This design was run with modified .lib files in place of the original ASAP7 PDK's. Gate delays, capacitances and power were changed (see the excerpt below), so these are not the results of the original ASAP7. The PDK's .lef, .gds and wire RC files are unchanged.

File: config.mk
export PLATFORM = asap7
export DESIGN_NAME = ram_arbiter_2p_flat
export DESIGN_NICKNAME = d
export VERILOG_FILES = /design/src/rtl/ram_arbiter_2p_if.sv /design/src/rtl/ram_arbiter_2p.sv /design/src/flat_wrapper.sv
export SDC_FILE = /design/constraint.sdc
export NUM_CORES = 1
export LEC_CHECK = 0
export BUFFER_PORTS_ARGS = -buffer_cell BUFx2_ASAP7_75t_R
export CAP_MARGIN = 20
export CORE_UTILIZATION = 40
export CORNER = TC
export CTS_CLUSTER_DIAMETER = 5
export DETAILED_ROUTE_END_ITERATION = 8
export PLACE_DENSITY = 0.68
export SLEW_MARGIN = 20
export SYNTH_ARGS = -nofsm -noshare
export SYNTH_HDL_FRONTEND = slang
export SYNTH_SLANG_ARGS = --single-unit
export TC_NLDM_LIB_FILES = /design/modified/asap7sc7p5t_AO_RVT_TT_nldm_211120.lib /design/modified/asap7sc7p5t_INVBUF_RVT_TT_nldm_220122.lib /design/modified/asap7sc7p5t_OA_RVT_TT_nldm_211120.lib /design/modified/asap7sc7p5t_SIMPLE_RVT_TT_nldm_211120.lib /design/modified/asap7sc7p5t_SEQ_RVT_TT_nldm_220123.lib
File: constraint.sdc
# times in ps, capacitances in fF
create_clock -name clk -period 430 [get_ports clk]
set_input_delay 0 -clock clk [delete_from_list [all_inputs] [get_ports clk]]
set_output_delay 0 -clock clk [all_outputs]
set_load 1 [all_outputs]
File: src/rtl/ram_arbiter_2p_if.sv
// Two-port requester bundle for ram_arbiter_2p: per-port req/we/addr/wdata in, gnt/rvalid out, shared rdata/busy.
// master = requester side (CPU fetch/execute), slave = arbiter side.
interface ram_arbiter_2p_if;
   logic       req0;
   logic       we0;
   logic [3:0] addr0;
   logic [3:0] wdata0;
   logic       gnt0;
   logic       rvalid0;
   logic       req1;
   logic       we1;
   logic [3:0] addr1;
   logic [3:0] wdata1;
   logic       gnt1;
   logic       rvalid1;
   logic [3:0] rdata;
   logic       busy;

   modport master (
      output req0, we0, addr0, wdata0,
      output req1, we1, addr1, wdata1,
      input  gnt0, rvalid0, gnt1, rvalid1, rdata, busy
   );

   modport slave (
      input  req0, we0, addr0, wdata0,
      input  req1, we1, addr1, wdata1,
      output gnt0, rvalid0, gnt1, rvalid1, rdata, busy
   );
endinterface

File: src/rtl/ram_arbiter_2p.sv
// Shares one synchronous 16x4 RAM between fetch (port 0) and load/store (port 1); gnt 1 cycle after req, rvalid 2 after gnt.
// Requests are held until gnt; one access per 2 cycles under contention, round-robin or fixed priority.
module ram_arbiter_2p #(
   parameter bit FIXED_PRIO = 1'b0
) (
   input  logic        clk,
   input  logic        reset_n,
   ram_arbiter_2p_if.slave bus,
   output logic        mem_csn,
   output logic        mem_rwn,
   output logic [3:0]  mem_addr,
   output logic [3:0]  mem_datain,
   input  logic [3:0]  mem_dataout
);

   typedef enum logic [1:0] {IDLE, ISSUE, DONE} state_t;

   state_t     state, state_nx;
   logic       last, last_nx;
   logic       cur_port, cur_port_nx;
   logic       cur_we, cur_we_nx;
   logic       gnt0_q, gnt0_nx, gnt1_q, gnt1_nx;
   logic       rvalid0_q, rvalid0_nx, rvalid1_q, rvalid1_nx;
   logic [3:0] rdata_q, rdata_nx;
   logic       busy_q, busy_nx;
   logic       csn_nx, rwn_nx;
   logic [3:0] addr_nx, datain_nx;
   logic       any_req, pick1, arb_en;

   // last == 1 means port 1 was served most recently, so port 0 wins the next tie
   always_comb begin
      any_req = bus.req0 | bus.req1;
      if (FIXED_PRIO)
         pick1 = ~bus.req0 & bus.req1;
      else
         pick1 = bus.req1 & (~bus.req0 | ~last);
      arb_en = any_req & ((state == IDLE) | (state == DONE));
   end

   always_ff @(posedge clk or negedge reset_n) begin
      if (!reset_n)
         state <= IDLE;
      else
         state <= state_nx;
   end

   always_comb begin
      state_nx = state;
      case (state)
         IDLE:    state_nx = any_req ? ISSUE : IDLE;
         ISSUE:   state_nx = DONE;
         DONE:    state_nx = any_req ? ISSUE : IDLE;
         default: state_nx = IDLE;
      endcase
   end

   always_comb begin
      gnt0_nx     = 1'b0;
      gnt1_nx     = 1'b0;
      rvalid0_nx  = 1'b0;
      rvalid1_nx  = 1'b0;
      rdata_nx    = rdata_q;
      csn_nx      = 1'b1;
      rwn_nx      = 1'b1;
      addr_nx     = mem_addr;
      datain_nx   = mem_datain;
      last_nx     = last;
      cur_port_nx = cur_port;
      cur_we_nx   = cur_we;
      busy_nx     = (state_nx != IDLE);
      // RAM output is registered, so read data is only valid in DONE
      if (state == DONE && !cur_we) begin
         rdata_nx   = mem_dataout;
         rvalid0_nx = ~cur_port;
         rvalid1_nx = cur_port;
      end
      if (arb_en) begin
         gnt0_nx     = ~pick1;
         gnt1_nx     = pick1;
         csn_nx      = 1'b0;
         rwn_nx      = pick1 ? ~bus.we1 : ~bus.we0;
         addr_nx     = pick1 ? bus.addr1 : bus.addr0;
         datain_nx   = pick1 ? bus.wdata1 : bus.wdata0;
         cur_we_nx   = pick1 ? bus.we1 : bus.we0;
         cur_port_nx = pick1;
         last_nx     = pick1;
      end
   end

   always_ff @(posedge clk or negedge reset_n) begin
      if (!reset_n) begin
         gnt0_q     <= 1'b0;
         gnt1_q     <= 1'b0;
         rvalid0_q  <= 1'b0;
         rvalid1_q  <= 1'b0;
         rdata_q    <= 4'h0;
         busy_q     <= 1'b0;
         mem_csn    <= 1'b1;
         mem_rwn    <= 1'b1;
         mem_addr   <= 4'h0;
         mem_datain <= 4'h0;
         last       <= 1'b1;
         cur_port   <= 1'b0;
         cur_we     <= 1'b0;
      end else begin
         gnt0_q     <= gnt0_nx;
         gnt1_q     <= gnt1_nx;
         rvalid0_q  <= rvalid0_nx;
         rvalid1_q  <= rvalid1_nx;
         rdata_q    <= rdata_nx;
         busy_q     <= busy_nx;
         mem_csn    <= csn_nx;
         mem_rwn    <= rwn_nx;
         mem_addr   <= addr_nx;
         mem_datain <= datain_nx;
         last       <= last_nx;
         cur_port   <= cur_port_nx;
         cur_we     <= cur_we_nx;
      end
   end

   assign bus.gnt0    = gnt0_q;
   assign bus.gnt1    = gnt1_q;
   assign bus.rvalid0 = rvalid0_q;
   assign bus.rvalid1 = rvalid1_q;
   assign bus.rdata   = rdata_q;
   assign bus.busy    = busy_q;

endmodule

File: src/flat_wrapper.sv
// flat-port wrapper written by rule: the top's interface ports become plain ports
module ram_arbiter_2p_flat 
#(
   parameter bit FIXED_PRIO = 1'b0
)
  (clk, reset_n, mem_csn, mem_rwn, mem_addr, mem_datain, mem_dataout, bus_req0, bus_we0, bus_addr0, bus_wdata0, bus_req1, bus_we1, bus_addr1, bus_wdata1, bus_gnt0, bus_rvalid0, bus_gnt1, bus_rvalid1, bus_rdata, bus_busy);
  ram_arbiter_2p_if bus_i ();
  input  logic clk;
  input  logic reset_n;
  output logic mem_csn;
  output logic mem_rwn;
  output logic [3:0] mem_addr;
  output logic [3:0] mem_datain;
  input  logic [3:0] mem_dataout;
  input wire logic [$bits(bus_i.req0)-1:0] bus_req0;
  input wire logic [$bits(bus_i.we0)-1:0] bus_we0;
  input wire logic [$bits(bus_i.addr0)-1:0] bus_addr0;
  input wire logic [$bits(bus_i.wdata0)-1:0] bus_wdata0;
  input wire logic [$bits(bus_i.req1)-1:0] bus_req1;
  input wire logic [$bits(bus_i.we1)-1:0] bus_we1;
  input wire logic [$bits(bus_i.addr1)-1:0] bus_addr1;
  input wire logic [$bits(bus_i.wdata1)-1:0] bus_wdata1;
  output wire logic [$bits(bus_i.gnt0)-1:0] bus_gnt0;
  output wire logic [$bits(bus_i.rvalid0)-1:0] bus_rvalid0;
  output wire logic [$bits(bus_i.gnt1)-1:0] bus_gnt1;
  output wire logic [$bits(bus_i.rvalid1)-1:0] bus_rvalid1;
  output wire logic [$bits(bus_i.rdata)-1:0] bus_rdata;
  output wire logic [$bits(bus_i.busy)-1:0] bus_busy;
  assign bus_i.req0 = bus_req0;
  assign bus_i.we0 = bus_we0;
  assign bus_i.addr0 = bus_addr0;
  assign bus_i.wdata0 = bus_wdata0;
  assign bus_i.req1 = bus_req1;
  assign bus_i.we1 = bus_we1;
  assign bus_i.addr1 = bus_addr1;
  assign bus_i.wdata1 = bus_wdata1;
  assign bus_gnt0 = bus_i.gnt0;
  assign bus_rvalid0 = bus_i.rvalid0;
  assign bus_gnt1 = bus_i.gnt1;
  assign bus_rvalid1 = bus_i.rvalid1;
  assign bus_rdata = bus_i.rdata;
  assign bus_busy = bus_i.busy;
  ram_arbiter_2p #(.FIXED_PRIO(FIXED_PRIO)) u_core (.clk(clk), .reset_n(reset_n), .bus(bus_i), .mem_csn(mem_csn), .mem_rwn(mem_rwn), .mem_addr(mem_addr), .mem_datain(mem_datain), .mem_dataout(mem_dataout));
endmodule
File: asap7_excerpts/config.mk
# From asap7/config.mk (excerpt)
# The design's config.mk overrides what is set with ?=.
export DONT_USE_CELLS          = *x1p*_ASAP7* *xp*_ASAP7*
export DONT_USE_CELLS          += SDF* ICG*
export PLACE_DENSITY ?= 0.60
export MIN_ROUTING_LAYER       ?= M2
export MIN_CLK_ROUTING_LAYER   ?= M4
export MAX_ROUTING_LAYER       ?= M7
File: asap7_excerpts/tech.lef
# From asap7/lef/asap7_tech_1x_201209.lef (excerpt)
LAYER M1
  TYPE ROUTING ;
  DIRECTION VERTICAL ;
  PITCH 0.036 ;
  WIDTH 0.018 ;
END M1
LAYER M2
  TYPE ROUTING ;
  DIRECTION HORIZONTAL ;
  WIDTH 0.018 ;
  PITCH 0.045 0.036 ;
END M2
LAYER M3
  TYPE ROUTING ;
  DIRECTION VERTICAL ;
  PITCH 0.036 ;
  WIDTH 0.018 ;
END M3
LAYER M4
  TYPE ROUTING ;
  DIRECTION HORIZONTAL ;
  PITCH 0.048 ;
  WIDTH 0.024 ;
END M4
LAYER M5
  TYPE ROUTING ;
  DIRECTION VERTICAL ;
  PITCH 0.048 ;
  WIDTH 0.024 ;
END M5
LAYER M6
  TYPE ROUTING ;
  DIRECTION HORIZONTAL ;
  PITCH 0.064 ;
  WIDTH 0.032 ;
END M6
LAYER M7
  TYPE ROUTING ;
  DIRECTION VERTICAL ;
  PITCH 0.064 ;
  WIDTH 0.032 ;
  TYPE ROUTING ;
  DIRECTION VERTICAL ;
END M7
# From asap7/lef/asap7sc7p5t_28_R_1x_220121a.lef (excerpt)
SITE asap7sc7p5t
  CLASS CORE ;
  SIZE 0.054 BY 0.270 ;
END asap7sc7p5t
File: asap7_excerpts/setRC.tcl
# From asap7/setRC.tcl (excerpt)
# Resistance in kohm and capacitance in fF, per um of wire. Final timing uses extracted values instead.
set_layer_rc -layer M2 -resistance 4.62311E-02 -capacitance 1.84542E-01
set_layer_rc -layer M3 -resistance 3.63251E-02 -capacitance 1.53955E-01
set_layer_rc -layer M4 -resistance 2.03083E-02 -capacitance 1.89434E-01
set_layer_rc -layer M5 -resistance 1.93005E-02 -capacitance 1.71593E-01
set_layer_rc -layer M6 -resistance 1.18619E-02 -capacitance 1.76146E-01
set_layer_rc -layer M7 -resistance 1.25311E-02 -capacitance 1.47030E-01
set_wire_rc -signal -resistance 3.23151E-02 -capacitance 1.73323E-01
set_wire_rc -clock -resistance 5.13971E-02 -capacitance 1.44549E-01
File: asap7_excerpts/modified/cells.lib
/* modified .lib: these are not the original PDK's values */
/* Excerpt of the modified library that the flow read. Cells: for some kinds of gate, the type with
   the most instances after synthesis of the first run. It also covers part of the worst setup path
   after synthesis of the first run. Delay tables are given for some arcs of that path, cut to the
   rows and columns near its slews and loads. Of an arc's conditions, only those that set its delay
   on the path are kept. Further tables are examples, with their first few index points only. Units
   and nominal conditions, the same in each file, are given once. Everything else is left out. */
/* /design/modified/asap7sc7p5t_AO_RVT_TT_nldm_211120.lib (modified) */
library (asap7sc7p5t_AO_RVT_TT_nldm_211120) {
  delay_model : table_lookup;
  capacitive_load_unit (1,ff);
  leakage_power_unit : "1pW";
  time_unit : "1ps";
  voltage_unit : "1V";
  nom_voltage : 0.7;
  lu_table_template (delay_template_7x7_x1) {
    variable_1 : input_net_transition;
    variable_2 : total_output_net_capacitance;
  }
  power_lut_template (power_template_7x7_x1) {
    variable_1 : input_transition_time;
    variable_2 : total_output_net_capacitance;
  }
  cell (AO222x2_ASAP7_75t_R) {
    area : 0.17496;
    leakage_power () {
      value : 293.292;
    }
    pin (Y) {
      direction : output;
      function : "(A1 * A2) + (B1 * B2) + (C1 * C2)";
      timing () {
        related_pin : "C1";
        timing_sense : positive_unate;
        timing_type : combinational;
        when : "(A1 * !A2 * B1 * !B2 * C2)";
        cell_fall (delay_template_7x7_x1) {
          index_1 ("5, 10");
          index_2 ("1.44, 2.88, 5.76");
          values ( \
            "30.6411, 34.0375, 39.3842", \
            "31.4861, 34.8788, 40.2236" \
          );
        }
      }
      internal_power () {
        related_pin : "C2";
        when : "(!A1 * !A2 * !B1 * !B2 * C1)";
        rise_power (power_template_7x7_x1) {
          index_1 ("5, 10, 20");
          index_2 ("1.44, 2.88, 5.76");
          values ( \
            "0.224913, 0.234642, 0.245744", \
            "0.222116, 0.231395, 0.242294", \
            "0.210956, 0.217646, 0.226501" \
          );
        }
      }
    }
    pin (A1) {
      direction : input;
      capacitance : 0.454806;
      rise_capacitance : 0.448833;
      fall_capacitance : 0.454806;
    }
    pin (A2) {
      direction : input;
      capacitance : 0.427173;
      rise_capacitance : 0.427168;
      fall_capacitance : 0.427173;
    }
    pin (B1) {
      direction : input;
      capacitance : 0.45185;
      rise_capacitance : 0.446343;
      fall_capacitance : 0.45185;
    }
    pin (B2) {
      direction : input;
      capacitance : 0.414208;
      rise_capacitance : 0.414208;
      fall_capacitance : 0.413162;
    }
    pin (C1) {
      direction : input;
      capacitance : 0.48899;
      rise_capacitance : 0.48899;
      fall_capacitance : 0.488243;
    }
    pin (C2) {
      direction : input;
      capacitance : 0.453003;
      rise_capacitance : 0.453003;
      fall_capacitance : 0.447035;
    }
  }
}
/* /design/modified/asap7sc7p5t_INVBUF_RVT_TT_nldm_220122.lib (modified) */
library (asap7sc7p5t_INVBUF_RVT_TT_nldm_211120) {
  lu_table_template (delay_template_7x7_x1) {
    variable_1 : input_net_transition;
    variable_2 : total_output_net_capacitance;
  }
  power_lut_template (power_template_7x7_x1) {
    variable_1 : input_transition_time;
    variable_2 : total_output_net_capacitance;
  }
  cell (BUFx6f_ASAP7_75t_R) {
    area : 0.1458;
    leakage_power () {
      value : 929.047;
    }
    pin (Y) {
      direction : output;
      function : "A";
      timing () {
        related_pin : "A";
        timing_sense : positive_unate;
        timing_type : combinational;
        cell_fall (delay_template_7x7_x1) {
          index_1 ("10, 20");
          index_2 ("2.88, 5.76");
          values ( \
            "15.9172, 17.9426", \
            "19.1344, 21.131" \
          );
        }
      }
    }
    pin (A) {
      direction : input;
      capacitance : 1.08258;
      rise_capacitance : 1.08152;
      fall_capacitance : 1.08258;
    }
  }
  cell (INVx1_ASAP7_75t_R) {
    area : 0.04374;
    leakage_power () {
      value : 93.6206;
    }
    pin (Y) {
      direction : output;
      function : "!A";
      timing () {
        related_pin : "A";
        timing_sense : negative_unate;
        timing_type : combinational;
        cell_rise (delay_template_7x7_x1) {
          index_1 ("5, 10, 20");
          index_2 ("0.72, 1.44");
          values ( \
            "9.18651, 13.0889", \
            "11.5701, 15.4491", \
            "15.419, 20.3072" \
          );
        }
      }
      internal_power () {
        related_pin : "A";
        rise_power (power_template_7x7_x1) {
          index_1 ("5, 10, 20");
          index_2 ("0.72, 1.44");
          values ( \
            "0.172638, 0.177155", \
            "0.165057, 0.169318", \
            "0.162398, 0.165092" \
          );
        }
      }
    }
    pin (A) {
      direction : input;
      capacitance : 0.483544;
      rise_capacitance : 0.483544;
      fall_capacitance : 0.483325;
    }
  }
}
/* /design/modified/asap7sc7p5t_OA_RVT_TT_nldm_211120.lib (modified) */
library (asap7sc7p5t_OA_RVT_TT_nldm_211120) {
  lu_table_template (delay_template_7x7_x1) {
    variable_1 : input_net_transition;
    variable_2 : total_output_net_capacitance;
  }
  cell (OA211x2_ASAP7_75t_R) {
    area : 0.11664;
    leakage_power () {
      value : 430.973;
    }
    pin (Y) {
      direction : output;
      function : "(A1 * B * C) + (A2 * B * C)";
      timing () {
        related_pin : "C";
        timing_sense : positive_unate;
        timing_type : combinational;
        when : "(A1 * A2 * B)";
        cell_fall (delay_template_7x7_x1) {
          index_1 ("20, 40, 80");
          index_2 ("1.44, 2.88, 5.76");
          values ( \
            "42.104, 46.1781, 52.5883", \
            "49.774, 53.8421, 60.2916", \
            "64.0913, 68.2256, 74.6866" \
          );
        }
      }
    }
    pin (A1) {
      direction : input;
      capacitance : 0.429521;
      rise_capacitance : 0.425148;
      fall_capacitance : 0.429521;
    }
    pin (A2) {
      direction : input;
      capacitance : 0.454879;
      rise_capacitance : 0.454653;
      fall_capacitance : 0.454879;
    }
    pin (B) {
      direction : input;
      capacitance : 0.346555;
      rise_capacitance : 0.346555;
      fall_capacitance : 0.341043;
    }
    pin (C) {
      direction : input;
      capacitance : 0.35592;
      rise_capacitance : 0.35592;
      fall_capacitance : 0.348353;
    }
  }
}
/* /design/modified/asap7sc7p5t_SIMPLE_RVT_TT_nldm_211120.lib (modified) */
library (asap7sc7p5t_SIMPLE_RVT_TT_nldm_211120) {
  lu_table_template (delay_template_7x7_x1) {
    variable_1 : input_net_transition;
    variable_2 : total_output_net_capacitance;
  }
  cell (AND4x1_ASAP7_75t_R) {
    area : 0.10206;
    leakage_power () {
      value : 171.358;
    }
    pin (Y) {
      direction : output;
      function : "(A * B * C * D)";
      timing () {
        related_pin : "A";
        timing_sense : positive_unate;
        timing_type : combinational;
        cell_rise (delay_template_7x7_x1) {
          index_1 ("5, 10");
          index_2 ("0.72, 1.44, 2.88");
          values ( \
            "20.0763, 23.2209, 28.5422", \
            "20.9368, 24.1083, 29.3903" \
          );
        }
      }
    }
    pin (A) {
      direction : input;
      capacitance : 0.612459;
      rise_capacitance : 0.611267;
      fall_capacitance : 0.612459;
    }
    pin (B) {
      direction : input;
      capacitance : 0.569097;
      rise_capacitance : 0.569097;
      fall_capacitance : 0.557404;
    }
    pin (C) {
      direction : input;
      capacitance : 0.565783;
      rise_capacitance : 0.565783;
      fall_capacitance : 0.552173;
    }
    pin (D) {
      direction : input;
      capacitance : 0.584812;
      rise_capacitance : 0.584812;
      fall_capacitance : 0.571446;
    }
  }
  cell (NOR2x1_ASAP7_75t_R) {
    area : 0.08748;
    leakage_power () {
      value : 192.848;
    }
    pin (Y) {
      direction : output;
      function : "(!A * !B)";
      timing () {
        related_pin : "A";
        timing_sense : negative_unate;
        timing_type : combinational;
        cell_rise (delay_template_7x7_x1) {
          index_1 ("5, 10");
          index_2 ("0.72, 1.44");
          values ( \
            "11.0154, 14.3454", \
            "12.8, 16.1562" \
          );
        }
      }
    }
    pin (A) {
      direction : input;
      capacitance : 1.00136;
      rise_capacitance : 0.963743;
      fall_capacitance : 1.00136;
    }
    pin (B) {
      direction : input;
      capacitance : 1.01718;
      rise_capacitance : 1.01718;
      fall_capacitance : 1.01471;
    }
  }
  cell (OR3x1_ASAP7_75t_R) {
    area : 0.08748;
    leakage_power () {
      value : 135.338;
    }
    pin (Y) {
      direction : output;
      function : "(A) + (B) + (C)";
      timing () {
        related_pin : "A";
        timing_sense : positive_unate;
        timing_type : combinational;
        cell_rise (delay_template_7x7_x1) {
          index_1 ("5, 10");
          index_2 ("0.72, 1.44, 2.88");
          values ( \
            "14.236, 17.5105, 23.7333", \
            "16.029, 19.2973, 25.53" \
          );
        }
      }
    }
    pin (A) {
      direction : input;
      capacitance : 0.627;
      rise_capacitance : 0.627;
      fall_capacitance : 0.624777;
    }
    pin (B) {
      direction : input;
      capacitance : 0.586246;
      rise_capacitance : 0.574248;
      fall_capacitance : 0.586246;
    }
    pin (C) {
      direction : input;
      capacitance : 0.586549;
      rise_capacitance : 0.573431;
      fall_capacitance : 0.586549;
    }
  }
  cell (TIEHIx1_ASAP7_75t_R) {
    area : 0.04374;
    leakage_power () {
      value : 1.48185;
    }
    pin (H) {
      direction : output;
      function : "1";
    }
  }
}
/* /design/modified/asap7sc7p5t_SEQ_RVT_TT_nldm_220123.lib (modified) */
library (asap7sc7p5t_SEQ_RVT_TT_nldm_220123) {
  lu_table_template (delay_template_7x7) {
    variable_1 : input_net_transition;
    variable_2 : total_output_net_capacitance;
  }
  power_lut_template (passive_power_template_7x1) {
    variable_1 : input_transition_time;
  }
  cell (DFFASRHQNx1_ASAP7_75t_R) {
    area : 0.37908;
    leakage_power () {
      value : 395.32;
    }
    pin (QN) {
      direction : output;
      function : "IQN";
      timing () {
        related_pin : "CLK";
        timing_sense : non_unate;
        timing_type : rising_edge;
        cell_fall (delay_template_7x7) {
          index_1 ("5, 10");
          index_2 ("1.44, 2.88, 5.76, 11.52");
          values ( \
            "43.0184, 49.7399, 59.6775, 75.6724", \
            "44.2948, 51.0196, 60.9571, 76.9556" \
          );
        }
      }
    }
    pin (CLK) {
      direction : input;
      capacitance : 0.50456;
      rise_capacitance : 0.50456;
      fall_capacitance : 0.502595;
      internal_power () {
        when : "(!D * !RESETN * !SETN * !QN)";
        rise_power (passive_power_template_7x1) {
          index_1 ("5, 10");
          values ( \
            "0.261674, 0.258826" \
          );
        }
      }
    }
    pin (D) {
      direction : input;
      capacitance : 0.61223;
      rise_capacitance : 0.61223;
      fall_capacitance : 0.609043;
    }
    pin (RESETN) {
      direction : input;
      capacitance : 0.806371;
      rise_capacitance : 0.806371;
      fall_capacitance : 0.803683;
    }
    pin (SETN) {
      direction : input;
      capacitance : 1.1766;
      rise_capacitance : 1.17419;
      fall_capacitance : 1.1766;
    }
    ff (IQN,IQNN) {
      clear : "!SETN";
      clocked_on : "CLK";
      next_state : "!D";
      preset : "!RESETN";
    }
  }
}
(results with the modified .lib)
## The excerpt's cells in the synthesized netlist of the first run

Instances and area:

| cell type | number | total area (um2) |
|---|---|---|
| INVx1 | 25 | 1.094 |
| DFFASRHQNx1 | 24 | 9.098 |
| AO222x2 | 9 | 1.575 |
| AND4x1 | 4 | 0.408 |
| BUFx6f | 2 | 0.292 |
| OA211x2 | 2 | 0.233 |
| NOR2x1 | 2 | 0.175 |
| OR3x1 | 1 | 0.087 |
| TIEHIx1 | 1 | 0.044 |
| other types (6) | 13 | 1.181 |
| all cells | 83 | 14.186 |

## Worst setup path after synthesis of the first run, arc by arc

Ideal clock, no wire load.

- Kind: register to register
- Launch clock arrival: 0.0 ps

Arcs:

| cell type | timing arc | transitions | slew at the input (ps) | output load (fF) | cell delay (ps) |
|---|---|---|---|---|---|
| DFFASRHQNx1 | CLK->QN | rise->fall | 0.0 | 3.83 | 51.8 |
| OA211x2 | C->Y | fall->fall | 32.7 | 2.44 | 49.8 |
| BUFx6f | A->Y | fall->fall | 19.0 | 5.30 | 20.5 |
| AO222x2 | C1->Y | fall->fall | 9.8 | 0.61 | 29.5 |

- Data arrival time: 151.6 ps
- Required time: 423.5 ps
- Path slack: 272.0 ps

(results with the modified .lib)
==> metrics, run 1 <==
CTS Buf Count=3; Initial DRC Count=47; crit-path max cell delay=64 ps; routed wire length=308 microns; Slew Limit Fails=0; startpoint types=flip-flop; boundary pin count=45; Hold Path Cell Cnt=5; Via density=5.01; first-pass GRT wire length=522 microns; leakage=28.3 nW; Final TNS setup=0 ps; Final Hold Violating Endpoints=0; ant diodes=0; Fillers=170; Setup crit end kind=flip-flop; CTS Buffer Depth=2; fin cells=244; crit path cell chain=OA211x2 -> AO222x2 -> BUFx2; Int Power=0.149 mW; H-tree Lvls=1; M3 wire length=152 microns; synth warn=1; grt total ovfl=0; TritonCTS clock tree=done; Sequential Power Share=38.6%; Setup Skew=5.80 ps; post-cts resize count=0; number of setup buffers added after CTS=0; Area contributors post-synth=DFFASRHQNx1 (64%), AO222x2 (11%), INVx1 (7.7%); PortBufs=44; CTS Root Cell=BUFx2; commonest non-fill, non-tap cell in the layout=BUFx2; Antenna Nets Post-Route=0; pin count of the biggest net entering global routing=25; leading cell types in the layout, fill and taps excluded=BUFx2 (98), INVx1 (25), DFFASRHQNx1 (24), TIEHIx1 (24), AO222x2 (9); fin crit share=42.9%; Worst Hold Class=in2reg; Final Critical Period=185 ps; Worst-path clk slew=41 ps; CP max stage cell=OA211x2; Placer Congestion=0.512; sequential-to-total area share from yosys stat=64.1%; Die Outline Area=63.3 sq um; RSZ-0062 raised after global routing=no; Clk network pwr share=24.7%; Core Util, Final=70.3%; worst endpoint required time=473 ps; area delta synth->final=65.5%; M2 Wirelength=91 microns; CTS Hold Bufs=50; Worst Max-Slew Pin Slew=101 ps; CP Max Fanout=13; # setup viols final=0; pwr/cell area=8650 nW/um^2; Chip Width=7.96 microns; DR WL M4=39 microns; Mean Syn Cell Area=0.171 sq um; FF-to-FF setup slack=245 ps; Cells after Synth=83; MaxCap Viol Count=0; kind of critical path=reg2reg; Worst Reg-to-Reg Cells=3; count of different cell masters after synthesis=15; maximum vdd drop=7650 uV; post-DP HPWL=223 microns; outcome=finished clean; total vias in the final route=1,222; FP Rows=21; wire per inst=1.26 microns; # DRC=0; fmax=5.42 GHz; CP arrival=227 ps; Starting Density=42.5%; Die H=7.96 microns; Nets=229; hold_sp=bus_we0; Slew HR=68.6%; Gate power share=36.7%; Yosys top cell area share=64.1%; GRT Util Overall=6.63%; switching fraction of total power=26.8%; WHS Endpoint=u_core.mem_rwn; overall power=0.203 mW; mapped cell area=14.2 sq um; post-synth top area cell=DFFASRHQNx1; fraction of layout cells with a size suffix above 1=56.4%; number of register bits inferred by synthesis=24; Net Sw Power=0.0544 mW; Core ar.=33.4 sq um; clock sink count=24; Cell Count Post-Placement=189; R2R Path End=u_core.mem_addr[3]; Worst-Skew Late Latency=46 ps; FF-to-FF Start=u_core.state[0]; vias in the first global route=1,316; DR pass1 iterations=2
-- final cells by class --
| type | instances | area, sq um | area share [%] |
|---|---|---|---|
| well taps | 42 | 1.22 | 5.22 |
| multi-input cells | 28 | 3.43 | 14.6 |
| repair buffers | 95 | 6.93 | 29.5 |
| flip-flops and latches | 24 | 9.10 | 38.8 |
| inverters | 27 | 1.21 | 5.16 |
| clock buffers | 4 | 0.539 | 2.30 |
| tie cells | 24 | 1.05 | 4.47 |
-- Yosys cell counts --
cell         instances
AO21x2               1
OR3x1                1
AO21x1               7
DFFASRHQNx1         24
AND4x1               4
INVx1               25
AO222x2              9
AOI22x1              1
OA211x2              2
INVx2                2
TIEHIx1              1
AND2x2               1
BUFx6f               2
NOR2x1               2
BUFx4f               1
-- critical path: cells and delay by family, from the launching register on --
| kind | cells | cell delay (ps) |
|---|---|---|
| AOI/OAI and AO/OA | 2 | 100 |
| buffers and inverters | 1 | 17 |
| DFF | 1 | 64 |
-- layer usage --
layer,track usage (%),up-vias,share of wire (%)
M5,3.54,0,7.8
M4,3.21,26,13
M6,0,0,0
M7,0,-,0
M2,11.5,622,30
M1,-,490,-
M3,14.3,84,49
-- power by group through the flow --
stage	clock [mW]	combinational [mW]	sequential, mW
2_1_floorplan	0	0.0385	0.0796
3_3_place_gp	0	0.0602	0.0802
3_5_place_dp	0	0.0608	0.0805
4_1_cts	0.0504	0.0747	0.0785
5_1_grt	0.0519	0.0783	0.0792
6_report	0.0501	0.0745	0.0784
-- worst max path at each step --
| stage | start | cells after the start | endpoint |
|---|---|---|---|
| 2_1_floorplan | u_core.state[0] | 3 | u_core.cur_we |
| 3_3_place_gp | u_core.state[0] | 3 | u_core.bus.rvalid1 |
| 3_5_place_dp | u_core.state[0] | 3 | u_core.bus.rvalid0 |
| 4_1_cts | u_core.state[0] | 3 | u_core.mem_datain[0] |
| 5_1_grt | u_core.state[0] | 3 | u_core.mem_datain[0] |
| 6_report | u_core.state[0] | 3 | u_core.mem_addr[3] |
-- registers in the layout, indices dropped and copies added (netlist names), 2 cells and up --
register and cells:
u_core.bus.rdata 4, u_core.mem_addr 4, u_core.mem_datain 4, u_core.state 2
-- cell families (layout without fill, tap and decap cells) --
family / Yosys count / after routing / share of synthesized area (%)
other: 1 / 24 / 0.308
flip-flops: 24 / 24 / 64.1
buffers and inverters: 30 / 126 / 11.4
AO/OA/AOI/OAI: 20 / 20 / 18.8
AND/OR/NAND/NOR: 8 / 8 / 5.34
-- metrics by stage --
step	cell area [sq um]	setup WS (ps)	hold WS (ps)
2_1_floorplan	15.2	272	-19.7
3_3_place_gp	19.2	267	13.7
3_5_place_dp	19.2	265	13.6
4_1_cts	23.4	247	0.0919
5_1_grt	23.5	241	0.439
6_report	23.5	245	0.0289
(Power assumes the default switching activity.)
==> run 2, diff against run 1 <==
- clock period: 430 -> 180 ps (I/O delays scaled with it)
(results with the modified .lib)
==> run 2 against run 1 <==
  * Final cell count fell by 0.41%
  * Clock skew fell by 1.6 ps
  * First-iteration DRC count fell by 21%
  * Critical endpoint is now u_core.mem_rwn
==> metrics, run 2 (synthesized netlist as in run 1, its figures left out) <==
outcome=finished clean (unchanged); area delta synth->final=63.7% (was 65.5%); DR WL M4=40 microns (was 39 microns); Worst Reg-to-Reg Cells=3 (unchanged); Fillers=176 (was 170); Final Hold Violating Endpoints=0 (unchanged); Area after DPL=19.2 sq um (unchanged); CP Max Fanout=13 (unchanged); Critical Path End=u_core.mem_rwn (was u_core.mem_addr[3]); clock sink count=24 (unchanged); worst endpoint required time=216 ps (was 473 ps); Setup Skew=4.23 ps (was 5.80 ps); Chip Width=7.96 microns (unchanged); routed wire length=307 microns (was 308 microns); top routing layer in use=M5 (unchanged); Nets=228 (was 229); MaxCap Viol Count=0 (unchanged); FF-to-FF Start=u_core.state[0] (unchanged); Slew Limit Fails=0 (unchanged); fmax=5.89 GHz (was 5.42 GHz); M3 wire length=148 microns (was 152 microns); FF-to-FF setup slack=10 ps (was 245 ps); TritonCTS clock tree=done (unchanged); ant diodes=0 (unchanged); Buf+Inv Stages, Crit Path=1 (unchanged); Final TNS setup=0 ps (unchanged); Slew HR=67.6% (was 68.6%); Setup crit end kind=flip-flop (unchanged); Antenna Nets Post-Route=0 (unchanged); post-DP HPWL=214 microns (was 223 microns); Worst Max-Slew Pin Slew=104 ps (was 101 ps); crit path cell chain=OA211x2 -> AOI22x1 -> BUFx2 (was OA211x2 -> AO222x2 -> BUFx2); pwr/cell area=19,000 nW/um^2 (was 8650 nW/um^2); fraction of layout cells with a size suffix above 1=56.2% (was 56.4%); CTS Buf Count=3 (unchanged); vias in the first global route=1,232 (was 1,316); Crit path depth=3 (unchanged); CTS Root Cell=BUFx2 (unchanged); Worst-Skew Late Latency=44 ps (was 46 ps); CP arrival=205 ps (was 227 ps); commonest non-fill, non-tap cell in the layout=BUFx2 (unchanged); CTS Buffer Depth=2 (unchanged); DR pass1 iterations=2 (unchanged); RSZ-0062 raised after global routing=no (unchanged); CP max stage cell=OA211x2 (unchanged); Initial DRC Count=37 (was 47); # DRC=0 (unchanged); FP Rows=21 (unchanged); Die Outline Area=63.3 sq um (unchanged); crit path from=u_core.state[0] (unchanged); Die H=7.96 microns (unchanged); Starting Density=42.5% (unchanged); fin crit share=94.3% (was 42.9%); GRT Util Overall=6.54% (was 6.63%); pin count of the biggest net entering global routing=25 (unchanged); startpoint types=flip-flop (unchanged); total vias in the final route=1,235 (was 1,222); boundary pin count=45 (unchanged); wire per inst=1.26 microns (about the same); Top delay family on crit path=compound AO/OA/AOI/OAI gates (unchanged); Via density=5.08 (was 5.01); Final Critical Period=170 ps (was 185 ps); leading cell types in the layout, fill and taps excluded=BUFx2 (97), INVx1 (25), DFFASRHQNx1 (24), TIEHIx1 (24), AO222x2 (9) (was BUFx2 (98), INVx1 (25), DFFASRHQNx1 (24), TIEHIx1 (24), AO222x2 (9)); leakage=27.4 nW (was 28.3 nW); # setup viols final=0 (unchanged); maximum vdd drop=15,400 uV (was 7650 uV); grt total ovfl=0 (unchanged); first-pass GRT wire length=506 microns (was 522 microns); R2R Path End=u_core.mem_rwn (was u_core.mem_addr[3]); PortBufs=44 (unchanged); number of setup buffers added after CTS=0 (unchanged); Worst-path clk slew=37 ps (was 41 ps); final instance area=23.2 sq um (was 23.5 sq um); kind of critical path=reg2reg (unchanged); Core ar.=33.4 sq um (unchanged); Worst Hold Class=in2reg (unchanged); crit-path max cell delay=65 ps (was 64 ps); H-tree Lvls=1 (unchanged); M2 Wirelength=97 microns (was 91 microns); Hold Path Cell Cnt=4 (was 5); Placer Congestion=0.512 (about the same)
==> run 2: cell count changes in the layout (fill, tap and decap cells not counted) <==
cell	delta
BUFx16f	-1
BUFx2	-1
BUFx6f	+1
==> run 2: where the power goes <==
part / internal [mW] / leakage (nW) / switching [mW]
combinational: 0.103 / 20.9 / 0.0647
sequential: 0.175 / 5.59 / 0.0123
clock: 0.0398 / 0.929 / 0.0480
total: 0.317 / 27.4 / 0.125
==> run 2: area by class of cell <==
type | count | area, sq um | area share [%]
Sequential cell | 24 | 9.10 | 39.2
Timing Repair Buffer | 94 | 6.85 | 29.5
Multi-Input combinational cell | 28 | 3.43 | 14.8
Tap cell | 42 | 1.22 | 5.27
Inverter | 27 | 1.21 | 5.21
Tie cell | 24 | 1.05 | 4.52
Clock buffer | 4 | 0.365 | 1.57
==> run 2: how the worst min path moves through the flow <==
| stage | from | endpoint | slack [ps] |
|---|---|---|---|
| 3_5_place_dp | bus_we0 | u_core.mem_rwn | 14 |
| 3_3_place_gp | bus_we0 | u_core.mem_rwn | 14 |
| 2_1_floorplan | reset_n | u_core.last | -20 |
| 6_report | bus_addr1[0] | u_core.mem_addr[0] | 2 |
| 5_1_grt | bus_addr1[0] | u_core.mem_addr[0] | 0.1 |
| 4_1_cts | bus_addr1[0] | u_core.mem_addr[0] | 0.7 |
==> run 2: per-stage QoR <==
step | util [%] | power, mW | hold WS [ps] | instances | worst slack, ps
2_1_floorplan | - | 0.282 | -19.7 | 106 | 22.0
3_3_place_gp | 57.6 | 0.336 | 13.6 | 189 | 19.3
3_5_place_dp | 57.6 | 0.337 | 13.8 | 189 | 16.9
4_1_cts | 69.6 | 0.444 | 0.748 | 243 | 12.1
5_1_grt | 69.6 | 0.457 | 0.129 | 243 | 4.26
6_report | 69.6 | 0.442 | 2.30 | 243 | 10.3
==> run 2: per-layer routing <==
metal  global-route usage [%]  up-vias
M1                          -      488
M2                       12.7      627
M4                       3.42       29
M7                          0        -
M3                       13.1       91
M5                       3.19        0
M6                          0        0
==> run 2: timing repair <==
action	CTS	global route
gates resized for setup	0	0
hold endpoints to repair	39	0
hold buffers	50	0
setup endpoints to repair	0	0
==> run 2: worst min-delay path: cells and delay by family <==
family                 cells  cell delay (ps)
buffers and inverters      3               43
AO/OA/AOI/OAI              1               19
==> run 3, diff against run 2 <==
- CORE_ASPECT_RATIO: unset -> 0.9
(results with the modified .lib)
==> run 3 against run 2 <==
  * Global-route usage increased by 0.21 points
  * Critical path depth unchanged
  * Sequential power about the same
  * Core utilization about the same
  * Register-to-register slack worse by 6 ps
  * Clock skew increased by 0.057 ps
  * Maximum frequency shrank 3.3%
  * Routed wire length grew 4.2%
  * First-iteration DRC count shrank 49%
  * Count of clock-buffer cells in the layout did not move
  * Clock power up 37%
==> metrics, run 3 (synthesized netlist as in run 1, its figures left out) <==
area of the multi-input gates=3.43 sq um (unchanged); pin count of the biggest net entering global routing=25 (unchanged); outcome=finished clean (unchanged); commonest non-fill, non-tap cell in the layout=BUFx2 (unchanged); crit-path max cell delay=65 ps (about the same); TritonCTS clock tree=done (unchanged); routed wire length=320 microns (was 307 microns); Gate power share=35.2% (was 37.9%); Final Critical Period=175 ps (was 170 ps); vias in the first global route=1,299 (was 1,232); Setup Skew=4.29 ps (was 4.23 ps); DR pass1 iterations=3 (was 2); CTS Root Cell=BUFx2 (unchanged); Buf+Inv Stages, Crit Path=1 (unchanged); Placer Congestion=0.483 (was 0.512); startpoint types=flip-flop (unchanged); number of setup buffers added after CTS=0 (unchanged); CTS Buf Count=3 (unchanged); Die H=7.65 microns (was 7.96 microns); PortBufs=44 (unchanged); CP arrival=209 ps (was 205 ps); fmax=5.70 GHz (was 5.89 GHz); area occupied by registers=9.10 sq um (unchanged); clock sink count=24 (unchanged); Top delay family on crit path=compound AO/OA/AOI/OAI gates (unchanged); pre-CTS setup slack=14.6 ps (was 16.9 ps); CP Max Fanout=13 (unchanged); ant diodes=0 (unchanged); crit path cell chain=OA211x2 -> AOI22x1 -> BUFx2 (unchanged); Fillers=184 (was 176); fraction of layout cells with a size suffix above 1=56.2% (unchanged); worst endpoint required time=213 ps (was 216 ps); Setup crit end kind=flip-flop (unchanged); total vias in the final route=1,225 (was 1,235); Via density=5.08 (about the same); Slew Limit Fails=0 (unchanged); Antenna Nets Post-Route=0 (unchanged); # DRC=0 (unchanged); area delta synth->final=64.5% (was 63.7%); Initial DRC Count=19 (was 37); first-pass GRT wire length=546 microns (was 506 microns); post-DP HPWL=210 microns (was 214 microns); CTS Buffer Depth=2 (unchanged); RSZ-0062 raised after global routing=no (unchanged); Starting Density=42.3% (was 42.5%); # setup viols final=0 (unchanged); maximum vdd drop=6490 uV (was 15,400 uV); FF-to-FF setup slack=5 ps (was 10 ps); FP Rows=20 (was 21); post-cts resize count=0 (unchanged); Worst Max-Slew Pin Slew=103 ps (was 104 ps); leading cell types in the layout, fill and taps excluded=BUFx2 (97), INVx1 (25), DFFASRHQNx1 (24), TIEHIx1 (24), AO222x2 (9) (unchanged); MaxCap Viol Count=0 (unchanged); switching fraction of total power=27.0% (was 28.2%); Worst Hold Slack=0.697 ps (was 2.30 ps); Nets=228 (unchanged); leakage=28.1 nW (was 27.4 nW); Final Hold Violating Endpoints=0 (unchanged); Cell Count Post-Placement=187 (was 189); kind of critical path=reg2reg (unchanged); Die Outline Area=63.3 sq um (about the same); Core Util, Final=69.6% (about the same); wire per inst=1.33 microns (was 1.26 microns); Worst Hold Class=in2reg (unchanged); boundary pin count=45 (unchanged); fin crit share=97.5% (was 94.3%); Final TNS setup=0 ps (unchanged); Slew HR=68.0% (was 67.6%); Chip Width=8.28 microns (was 7.96 microns); CP max stage cell=OA211x2 (unchanged); H-tree Lvls=1 (unchanged); grt total ovfl=0 (unchanged); fin cells=241 (was 243); GRT Util Overall=6.75% (was 6.54%); pwr/cell area=20,300 nW/um^2 (was 19,000 nW/um^2); Worst-path clk slew=40 ps (was 37 ps); Clk network pwr share=25.2% (was 19.9%); Int Power=0.346 mW (was 0.317 mW); Final WS setup=4.57 ps (was 10.3 ps); Sequential Power Share=39.5% (was 42.2%); Worst-Skew Late Latency=45 ps (was 44 ps); Core ar.=33.5 sq um (was 33.4 sq um); Net Sw Power=0.128 mW (was 0.125 mW)
-- run 3: cell count changes in the layout (fill, tap and decap cells not counted) --
cell	before	now
BUFx16f	0	1
BUFx6f	1	0
-- run 3: through the flow --
step / total power, mW / instance area (sq um)
floorplan: 0.282 / 15.2
global route: 0.488 / 23.3
detailed placement: 0.337 / 19.2
finish: 0.474 / 23.3
CTS: 0.474 / 23.3
global placement: 0.335 / 19.2
-- run 3: worst paths after layout --
path / from / end / depth (start not counted)
worst max-delay path: u_core.state[0] / u_core.mem_rwn / 3
worst min-delay path: bus_addr1[1] / u_core.mem_addr[1] / 4
worst max register to register: u_core.state[0] / u_core.mem_rwn / 3
worst min register to register: u_core.cur_port / u_core.bus.rvalid1 / 1
max in group asynchronous: reset_n / u_core.last / 4
min in group asynchronous: reset_n / u_core.bus.rdata[3] / 4
-- run 3: repair_timing --
item	4_1_cts	5_1_grt
setup endpoints to repair	0	0
hold buffers	50	0
hold endpoints to repair	39	0
-- run 3: worst register-to-register path: stages (launching register included) --
cell and delay, ps:
DFFASRHQNx1 64, OA211x2 65, AOI22x1 18, BUFx2 18
-- run 3: per-layer routing --
layer / up-vias / GRT usage, % / wire length [microns]
M1: 488 / - / -
M2: 632 / 12.4 / 106
M3: 76 / 14.5 / 161
M4: 29 / 2.51 / 26
M5: 0 / 3.77 / 26
M6: 0 / 0 / 0
M7: - / 0 / 0
-- run 3: layout make-up --
type                            count  share of cell area (%)
Clock buffer                        4                    2.31
Inverter                           27                    5.18
Multi-Input combinational cell     28                    14.7
Sequential cell                    24                    39.0
Tap cell                           40                    5.00
Tie cell                           24                    4.50
Timing Repair Buffer               94                    29.4
-- run 3: power by group through the flow --
| stage | logic (mW) | registers [mW] | clock network, mW |
|---|---|---|---|
| floorplan | 0.0920 | 0.190 | 0 |
| global placement | 0.144 | 0.191 | 0 |
| detailed placement | 0.145 | 0.192 | 0 |
| CTS | 0.167 | 0.187 | 0.120 |
| global route | 0.175 | 0.189 | 0.124 |
| finish | 0.167 | 0.187 | 0.120 |
